===== src/rtl/rr_arb_mux.sv =====
// rr_arb_mux: N-channel arbitrating multiplexer with valid/ready handshakes.
// Selects one requesting channel per cycle (round-robin, fixed priority, or a
// forced channel) and captures its payload into a one-entry output register.
// The register can be drained and reloaded on the same edge, so sustained
// throughput is one word per cycle.
module rr_arb_mux #(
  parameter int NUM_CH = 3,
  parameter int DATA_W = 32,
  parameter int CH_W   = $clog2(NUM_CH)
) (
  input  logic                     Clk,
  input  logic                     Reset,
  input  logic [NUM_CH-1:0]        InValid,
  input  logic [NUM_CH*DATA_W-1:0] InData,
  output logic [NUM_CH-1:0]        InReady,
  input  logic                     Mode,
  input  logic                     ForceEn,
  input  logic [CH_W-1:0]          ForceSel,
  output logic                     OutValid,
  output logic [DATA_W-1:0]        OutData,
  output logic [CH_W-1:0]          OutChannel,
  input  logic                     OutReady
);

  // Output register and round-robin pointer.
  logic              r_out_valid;
  logic [DATA_W-1:0] r_out_data;
  logic [CH_W-1:0]   r_out_ch;
  logic [CH_W-1:0]   r_ptr;

  // Arbitration nets.
  logic [NUM_CH-1:0] w_elig;
  logic              w_grant_any;
  logic [CH_W-1:0]   w_grant_idx;
  logic [CH_W-1:0]   w_cand;
  logic              w_load;
  logic              w_take;
  logic [NUM_CH-1:0] w_ready;
  logic [DATA_W-1:0] w_sel_data;

  // Channel index (base + off) wrapped modulo NUM_CH; off is at most NUM_CH-1.
  function automatic logic [CH_W-1:0] wrap_inc(input logic [CH_W-1:0] base, input int off);
    int sum;
    sum = int'(base) + off;
    sum = (sum >= NUM_CH) ? (sum - NUM_CH) : sum;
    return sum[CH_W-1:0];
  endfunction

  // Eligibility: valid requests, narrowed to ForceSel when forcing. An
  // out-of-range ForceSel matches no channel, so nothing is eligible.
  always_comb begin
    w_elig = '0;
    for (int i = 0; i < NUM_CH; i++) begin
      w_elig[i] = InValid[i] & (~ForceEn | (int'(ForceSel) == i));
    end
  end

  // Grant search: walk candidates from the farthest to the nearest so the
  // nearest eligible one is written last and wins. Round-robin starts at the
  // pointer; fixed priority starts at channel 0.
  always_comb begin
    w_grant_any = 1'b0;
    w_grant_idx = '0;
    w_cand      = '0;
    for (int k = NUM_CH - 1; k >= 0; k--) begin
      w_cand      = Mode ? CH_W'(k) : wrap_inc(r_ptr, k);
      w_grant_any = w_grant_any | w_elig[w_cand];
      w_grant_idx = w_elig[w_cand] ? w_cand : w_grant_idx;
    end
  end

  // The register takes a word when empty or draining this cycle; nothing is
  // accepted while Reset is high since the capture would be discarded.
  assign w_load = ~Reset & (~r_out_valid | OutReady);
  assign w_take = w_load & w_grant_any;

  // One-hot accept and payload select for the granted channel.
  always_comb begin
    w_ready    = '0;
    w_sel_data = '0;
    for (int i = 0; i < NUM_CH; i++) begin
      w_ready[i] = w_take & (w_grant_idx == CH_W'(i));
      w_sel_data = w_sel_data |
                   (InData[i*DATA_W +: DATA_W] & {DATA_W{w_grant_idx == CH_W'(i)}});
    end
  end

  assign InReady = w_ready;

  // Output register and pointer update; a drain without reload only clears
  // the valid flag so data/channel keep their last values.
  always_ff @(posedge Clk or posedge Reset) begin
    if (Reset) begin
      r_out_valid <= 1'b0;
      r_out_data  <= '0;
      r_out_ch    <= '0;
      r_ptr       <= '0;
    end else begin
      if (w_take) begin
        r_out_valid <= 1'b1;
        r_out_data  <= w_sel_data;
        r_out_ch    <= w_grant_idx;
        if (!Mode && !ForceEn) begin
          r_ptr <= wrap_inc(w_grant_idx, 1);
        end else begin
          r_ptr <= r_ptr;
        end
      end else if (OutReady) begin
        r_out_valid <= 1'b0;
      end else begin
        r_out_valid <= r_out_valid;
      end
    end
  end

  assign OutValid   = r_out_valid;
  assign OutData    = r_out_data;
  assign OutChannel = r_out_ch;

endmodule


===== config.mk =====
export PLATFORM = asap7
export DESIGN_NAME = rr_arb_mux
export DESIGN_NICKNAME = d
export VERILOG_FILES = /design/src/rtl/rr_arb_mux.sv
export SDC_FILE = /design/constraint.sdc
export NUM_CORES = 1
export LEC_CHECK = 0
export ABC_AREA = 1
export BUFFER_PORTS_ARGS = -buffer_cell BUFx2_ASAP7_75t_R
export CAP_MARGIN = 25
export CORE_UTILIZATION = 26
export CORNER = BC
export CTS_CLUSTER_DIAMETER = 5
export CTS_CLUSTER_SIZE = 20
export DETAILED_ROUTE_END_ITERATION = 8
export PLACE_DENSITY = 0.61
export SLEW_MARGIN = 20
export SYNTH_ARGS = -nofsm -noshare
export SYNTH_HDL_FRONTEND = slang
export SYNTH_SLANG_ARGS = --single-unit

===== constraint.sdc =====
# times in ps, capacitances in fF
create_clock -name Clk -period 410 [get_ports Clk]
set_clock_uncertainty 15 [all_clocks]
set_input_delay 82 -clock Clk [delete_from_list [all_inputs] [get_ports Clk]]
set_output_delay 82 -clock Clk [all_outputs]
set_load 1 [all_outputs]

==> results of run 1 <==
## where the power goes
group	total, mW	switching, mW	internal, mW
logic	0.579	0.348	0.231
registers	0.275	0.0445	0.230
clock network	0.0868	0.0435	0.0433
total	0.941	0.436	0.505
## cell usage after synthesis
master,number
AND2x2,33
AO21x1,4
AOI21x1,86
AOI22x1,1
BUFx2,8
BUFx3,3
BUFx4f,3
BUFx6f,4
DFFASRHQNx1,37
INVx1,48
INVx2,2
INVx3,2
NAND2x1,35
NAND2x2,4
NAND3x1,1
NOR2x1,27
NOR2x2,8
NOR3x1,2
OAI21x1,36
TIEHIx1,1
## cell type report
type | count | area, µm² | area share (%)
flip-flops and latches | 37 | 14.0 | 24.0
tie cells | 37 | 1.62 | 2.77
well taps | 94 | 2.74 | 4.69
repair buffers | 154 | 11.7 | 20.0
multi-input cells | 237 | 25.3 | 43.2
inverters | 52 | 2.36 | 4.04
clock buffers | 7 | 0.758 | 1.30
## worst max-delay path: stages (launching register included)
cell and delay (ps):
DFFASRHQNx1 55, INVx3 18, NAND2x1 9, AOI21x1 21, NOR2x2 17, NOR2x2 11
NAND2x2 11, OAI21x1 31, NOR2x2 12, AND2x2 17, BUFx2 14
## flip-flops by register name, summed over array words and instances, names as in the netlist
signal,flops
OutChannel,2
OutData,32
OutValid,1
r_ptr,2
## kinds of logic after synthesis
group	Yosys count	synth area share, %
buf+inv	70	9.52
flops	37	32.3
simple gates	110	24.2
compound gates	127	33.9
other cells	1	0.101
## worst paths after layout
check / end / slack (ps) / cells past startpoint
min in group asynchronous: OutData[23]$_DFFE_PP0P_ / 38 / 2
min reg2reg: r_ptr[0]$_DFFE_PP0P_ / 33 / 1
max reg2reg: OutData[11]$_DFFE_PP0P_ / 111 / 11
max: InReady[0] / 51 / 10
min: r_ptr[0]$_DFFE_PP0P_ / 33 / 1
max in group asynchronous: OutData[11]$_DFFE_PP0P_ / 268 / 4
## routing by layer
| layer | global-route usage [%] | up-vias | share of wire [%] |
|---|---|---|---|
| M4 | 2.77 | 70 | 9.6 |
| M3 | 11.9 | 209 | 45 |
| M5 | 2.81 | 0 | 6.3 |
| M1 | - | 1414 | - |
| M2 | 13.7 | 1855 | 39 |
| M7 | 0 | - | 0 |
| M6 | 0 | 0 | 0 |
## per-stage QoR
| step | power [mW] | cells | util, % |
|---|---|---|---|
| finish | 0.941 | 618 | 35.8 |
| global route | 0.992 | 618 | 35.8 |
| CTS | 0.955 | 618 | 35.8 |
| detailed placement | 0.867 | 611 | 35.4 |
| global placement | 0.859 | 609 | 35.1 |
| floorplan | 0.726 | 381 | - |
==> impl_metrics.tcl, run 1 <==
set metrics [dict create \
    worst_hold_slack_ps 32.6 \
    ant_nets 0 \
    vias_per_cell 5.74 \
    ys_ff_latch 37 \
    cp-start-kind "register" \
    rsz0062_at_grt "no" \
    outcome "finished, final reports clean" \
    drt_iter0_drc 51 \
    drt-m2-wl_um 433 \
    worstPathRequired_ps 313 \
    startpoint "r_ptr[0]$_DFFE_PP0P_" \
    finalInstanceArea_um2 58.5 \
    maxCapViolCount 0 \
    worst_setup_path_end_kind "output pin" \
    htreeDepth 2 \
    clock_latency_ps 42 \
    hpwl_um 911 \
    cts_tree "done" \
    leakagePower_nw 28.6 \
    antenna_cells 0 \
    clock_tree.root_cell "BUFx4" \
    slew_headroom_pct 66.2 \
    synthTopCellsByArea "DFFASRHQNx1 (32%), AOI21x1 (23%), OAI21x1 (9.7%)" \
    gp_congestion 0.550 \
    syn_inst 345 \
    clk_pin_slew_ps 16 \
    pin_count 144 \
    cts_made_buffers 5 \
    nFillCells 829 \
    grt_start_max_net_pins 34 \
    io_buffers 143 \
    dpl_cell_area_um2 57.7 \
    synth_top_area_share_pct 32.3 \
    synth-seq-area-share_pct 32.3 \
    clk_path_buf_depth 2 \
    path_max_fanout 9 \
    crit_type "register to output pin" \
    first_global_vias 3744 \
    wl_per_cell_um 1.80 \
    finalNetCount 630 \
    layout_commonest_cell "BUFx2" \
    min_path_type "register to register" \
    fin_ws_ps 51.5 \
    syn_to_final_growth_pct 34.4 \
    drive_gt1_share_pct 40.1 \
    final_cell_mix "BUFx2 (144), AOI21x1 (86), INVx1 (48)" \
    setup_viol 0 \
    fmax_mhz 2790 \
    p_per_area_nw_per_um2 16100 \
    die_x_um 14.9 \
    drtPass1Iterations 3 \
    cts_setup_buffers 0 \
    clock-sinks 37 \
    totalWireLength_mm 1.11 \
    netlist_area_um2 43.5 \
    preCtsSetupSlack_ps 56.7 \
    hold_path_startpoint "r_ptr[0]$_DFFE_PP0P_" \
    vias 3548 \
    die_y_um 14.9 \
    cts_hold_buf 0 \
    route.m4.wl_um 107 \
    vdd_ir_drop_max_mv 3.08 \
    cp.arrival_ps 262 \
    m3RoutedLength_um 500 \
    period_needed_ps 359 \
    synth_cell_types 20 \
    setup_tns_ps 0 \
    cts_repair_resize_count 0 \
    grt_remaining_overflow 0 \
    track_usage_pct 6.35 \
    yosys_warnings 1 \
    die-area_um2 223 \
    worst_pin_slew_ps 108 \
    start_util_pct 26.7 \
    yosysTopAreaCell "DFFASRHQNx1" \
    drv_slew 0 \
    drc 0 \
    grt_first_pass_wirelength_mm 1.82 \
    finalHoldViolCount 0 \
    r2r_start "r_ptr[0]$_DFFE_PP0P_" \
    fin_crit_sh_pct 87.4 \
    rows 47 \
    core_area_um2 163 \
    avgSynthCellArea_um2 0.126 \
]
Note: power is estimated with default switching activity, not from simulation.
==> run 2: changes to the inputs <==
- REMOVE_ABC_BUFFERS: unset -> 1
==> impl_metrics.tcl, run 2 (synthesized netlist as in run 1, its figures left out) <==
set metrics [dict create \
    finalNetCount 630 \
    htreeDepth 2 \
    start_util_pct 26.7 \
    grt_remaining_overflow 0 \
    worst_setup_path_end_kind "output pin" \
    cts_setup_buffers 0 \
    cp-start-kind "register" \
    clock-sinks 37 \
    drv_slew 0 \
    grt_start_max_net_pins 34 \
    clk_path_buf_depth 2 \
    core_area_um2 163 \
    fin_ws_ps 53.6 \
    pin_count 144 \
    die_y_um 14.9 \
    layout_commonest_cell "BUFx2" \
    antenna_cells 0 \
    rsz0062_at_grt "no" \
    grt_first_pass_wirelength_mm 1.73 \
    worst_pin_slew_ps 118 \
    drtPass1Iterations 3 \
    path_max_fanout 9 \
    totalWireLength_mm 1.10 \
    maxCapViolCount 0 \
    crit_family "simple AND/OR/NAND/NOR gates" \
    track_usage_pct 6.08 \
    cp_common_cell "NOR2x2" \
    cts_hold_buf 0 \
    clock_latency_ps 42 \
    cts_tree "done" \
    cp.arrival_ps 259 \
    crit_type "register to output pin" \
    cts_repair_resize_count 0 \
    cts_made_buffers 5 \
    outcome "finished, final reports clean" \
    min_path_type "register to register" \
    die_x_um 14.9 \
    finalHoldViolCount 0 \
    drt-m2-wl_um 440 \
    io_buffers 143 \
    drt_iter0_drc 35 \
    preCtsSetupSlack_ps 61.4 \
    p_per_area_nw_per_um2 16100 \
    critPathSlowestCell "DFFASRHQNx1" \
    drc 0 \
    drive_gt1_share_pct 40.1 \
    slowest_delay_ps 55 \
    cp_cell_sequence "INVx3 > NAND2x1 > AOI21x1 > NOR2x2 > NOR2x2 > NAND2x2 > OAI21x1 > NOR2x2 > AND2x2 > BUFx2" \
    m3RoutedLength_um 487 \
    vias_per_cell 5.71 \
    route.m4.wl_um 111 \
    final_cells 618 \
    setup_viol 0 \
    gp_congestion 0.547 \
    ant_nets 0 \
    clk_pin_slew_ps 16 \
    final_cell_mix "BUFx2 (144), AOI21x1 (86), INVx1 (48)" \
    fin_crit_sh_pct 86.9 \
    placed_cells 611 \
    fmax_mhz 2810 \
    largest_reg_flops 32 \
    path_buf_inv 2 \
    syn_to_final_growth_pct 34.4 \
    wl_per_cell_um 1.78 \
    first_global_vias 3611 \
    utilization_pct 35.8 \
    clock_tree.root_cell "BUFx4" \
    rows 47 \
    leakagePower_nw 28.5 \
    die-area_um2 223 \
    period_needed_ps 356 \
    finalPower_mw 0.939 \
    hpwl_um 899 \
    worst_hold_slack_ps 32.9 \
    vdd_ir_drop_max_mv 3.30 \
    worstPathRequired_ps 313 \
    vias 3529 \
    slew_headroom_pct 63.0 \
]
[run 2: per-stage QoR]
step,setup TNS [ps],area (µm²)
after floorplan,-1370,43.3
after global placement,0,57.2
after detailed placement,0,57.7
after CTS,0,58.4
after global routing,0,58.4
final,0,58.4
[run 2: worst paths after layout]
path                       slack (ps)              startpoint  cells past startpoint                       to
setup / recovery                   54    r_ptr[0]$_DFFE_PP0P_                     10               InReady[0]
hold / removal                     33  OutData[9]$_DFFE_PP0P_                      3   OutData[9]$_DFFE_PP0P_
setup reg to reg                  106    r_ptr[0]$_DFFE_PP0P_                     12  OutData[25]$_DFFE_PP0P_
hold reg to reg                    33  OutData[9]$_DFFE_PP0P_                      3   OutData[9]$_DFFE_PP0P_
max in group asynchronous         288                   Reset                      3  OutData[18]$_DFFE_PP0P_
min in group asynchronous          38                   Reset                      2     r_ptr[1]$_DFFE_PP0P_
[run 2: routing by layer]
| metal | share of wire (%) | vias to the layer above | track usage, % |
|---|---|---|---|
| M7 | 0 | - | 0 |
| M6 | 0 | 0 | 0 |
| M5 | 5.7 | 0 | 2.59 |
| M4 | 10 | 67 | 2.91 |
| M3 | 44 | 202 | 11.3 |
| M2 | 40 | 1846 | 13.1 |
| M1 | - | 1414 | - |
[run 2: worst register-to-register path: stages, from the launching register on]
cell,delay [ps]
DFFASRHQNx1,55
INVx3,18
NOR2x2,11
NAND2x2,17
INVx2,8
NOR2x1,12
NOR2x1,13
AOI21x1,11
OAI21x1,22
NOR2x2,13
BUFx3,44
AOI21x1,39
OAI21x1,12
[run 2: cell type report]
cell class	instances	area, µm²
tie cells	37	1.62
flip-flops and latches	37	14.0
clock buffers	7	0.758
repair buffers	154	11.6
inverters	52	2.36
fillers	822	105
well taps	94	2.74
multi-input cells	237	25.3
[run 2: report_power, final]
| group | internal, mW | total (mW) | switching (mW) |
|---|---|---|---|
| registers | 0.230 | 0.275 | 0.0443 |
| logic | 0.229 | 0.576 | 0.347 |
| clock network | 0.0433 | 0.0880 | 0.0447 |
==> run 3: changes to the inputs <==
--- a/constraint.sdc
+++ b/constraint.sdc
@@ -5,2 +5,2 @@
 set_output_delay 82 -clock Clk [all_outputs]
-set_load 1 [all_outputs]
+set_load 2 [all_outputs]
==> impl_metrics.tcl, run 3 (synthesized netlist as in run 1, its figures left out) <==
set metrics [dict create \
    finalNetCount 630 \
    cp-start-kind "register" \
    fin_crit_sh_pct 87.5 \
    drtPass1Iterations 3 \
    finalPower_mw 0.989 \
    clk_pin_slew_ps 18 \
    start_util_pct 26.7 \
    setup_tns_ps 0 \
    drt_iter0_drc 53 \
    vdd_ir_drop_max_mv 3.73 \
    clock_latency_ps 43 \
    finalHoldViolCount 0 \
    m3RoutedLength_um 470 \
    cts_made_buffers 5 \
    cts_hold_buf 0 \
    min_path_type "register to register" \
    rows 47 \
    cp.arrival_ps 262 \
    setup_viol 0 \
    clock_tree.root_cell "BUFx4" \
    cts_setup_buffers 0 \
    leakagePower_nw 28.7 \
    largest_reg_flops 32 \
    internal_power_mw 0.523 \
    cts_repair_resize_count 0 \
    pin_count 144 \
    worst_hold_slack_ps 32.9 \
    multi_input_area_um2 25.3 \
    die-area_um2 223 \
    htreeDepth 2 \
    startpoint "r_ptr[0]$_DFFE_PP0P_" \
    placed_cells 611 \
    hold_path_startpoint "r_ptr[0]$_DFFE_PP0P_" \
    r2r_start "r_ptr[0]$_DFFE_PP0P_" \
    final_cell_mix "BUFx2 (143), AOI21x1 (86), INVx1 (48)" \
    drt-m2-wl_um 414 \
    p_switching_mw 0.466 \
    grt_first_pass_wirelength_mm 1.74 \
    vias_per_cell 5.69 \
    worstPathRequired_ps 313 \
    grt_start_max_net_pins 34 \
    period_needed_ps 359 \
    die_x_um 14.9 \
    seq_area_um2 14.0 \
    syn_to_final_growth_pct 34.9 \
    worst_r2r_path_depth 12 \
    layout_commonest_cell "BUFx2" \
    clk_path_buf_depth 2 \
    core_area_um2 163 \
    drv_slew 0 \
    die_y_um 14.9 \
    min_path_cells 1 \
    p_comb_share_pct 60.6 \
    p_clk_share_pct 11.5 \
    pwr-share-seq_pct 27.8 \
    ant_nets 0 \
    p_per_area_nw_per_um2 16900 \
    grt_remaining_overflow 0 \
    gp_congestion 0.546 \
    first_global_vias 3638 \
    swShare_pct 47.1 \
    final_cells 619 \
    drc 0 \
    outcome "finished, final reports clean" \
    clock-sinks 37 \
    vias 3520 \
    path_max_fanout 7 \
    maxCapViolCount 0 \
    slew_headroom_pct 66.7 \
    worst_pin_slew_ps 107 \
    rsz0062_at_grt "no" \
    route.m4.wl_um 137 \
    crit_type "register to output pin" \
    drive_gt1_share_pct 40.2 \
    fmax_mhz 2790 \
    worst_setup_path_end_kind "output pin" \
    totalWireLength_mm 1.08 \
    io_buffers 143 \
    wl_per_cell_um 1.75 \
    antenna_cells 0 \
    track_usage_pct 6.11 \
    cts_tree "done" \
    hpwl_um 894 \
    nFillCells 838 \
]
[run 3: through the flow]
stage | utilization, % | area (µm²) | setup slack (ps)
3_5_place_dp | 35.3 | 57.6 | 60.0
6_report | 36.0 | 58.6 | 51.3
2_1_floorplan | - | 43.3 | -90.1
3_3_place_gp | 35.1 | 57.2 | 62.2
4_1_cts | 36.0 | 58.6 | 50.3
5_1_grt | 36.0 | 58.6 | 39.6
[run 3: worst max-delay path: stages (launching register included)]
cell and delay (ps):
DFFASRHQNx1 56, INVx3 18, NAND2x1 9, AOI21x1 22
NOR2x2 18, NOR3x1 16, NAND2x1 9, OAI21x1 31
NOR2x1 17, BUFx2 19
[run 3: layer usage]
metal | up-vias | track usage [%] | part of all wire [%]
M7 | - | 0 | 0
M6 | 0 | 0 | 0
M5 | 0 | 2.12 | 5.6
M4 | 64 | 3.79 | 13
M3 | 217 | 11.2 | 43
M2 | 1824 | 13.0 | 38
M1 | 1415 | - | -
[run 3: final timing paths]
kind	slack (ps)	end
hold reg to reg	33	r_ptr[0]$_DFFE_PP0P_
setup reg to reg	114	OutData[16]$_DFFE_PP0P_
max in group asynchronous	279	OutData[25]$_DFFE_PP0P_
hold / removal	33	r_ptr[0]$_DFFE_PP0P_
setup / recovery	51	InReady[1]
min in group asynchronous	41	OutValid$_DFFE_PP0P_
[run 3: power by group through the flow]
| stage | logic (mW) | registers, mW | clock network, mW |
|---|---|---|---|
| detailed placement | 0.609 | 0.280 | 0 |
| CTS | 0.610 | 0.276 | 0.118 |
| global placement | 0.603 | 0.279 | 0 |
| floorplan | 0.454 | 0.275 | 0 |
| global route | 0.636 | 0.279 | 0.122 |
| finish | 0.600 | 0.275 | 0.114 |
[run 3: final cells by class]
type	instances	area share [%]
Clock inverter	1	0.149
Inverter	52	4.03
Tie cell	37	2.76
Timing Repair Buffer	154	19.7
Multi-Input combinational cell	237	43.1
Tap cell	94	4.67
Sequential cell	37	23.9
Clock buffer	7	1.67
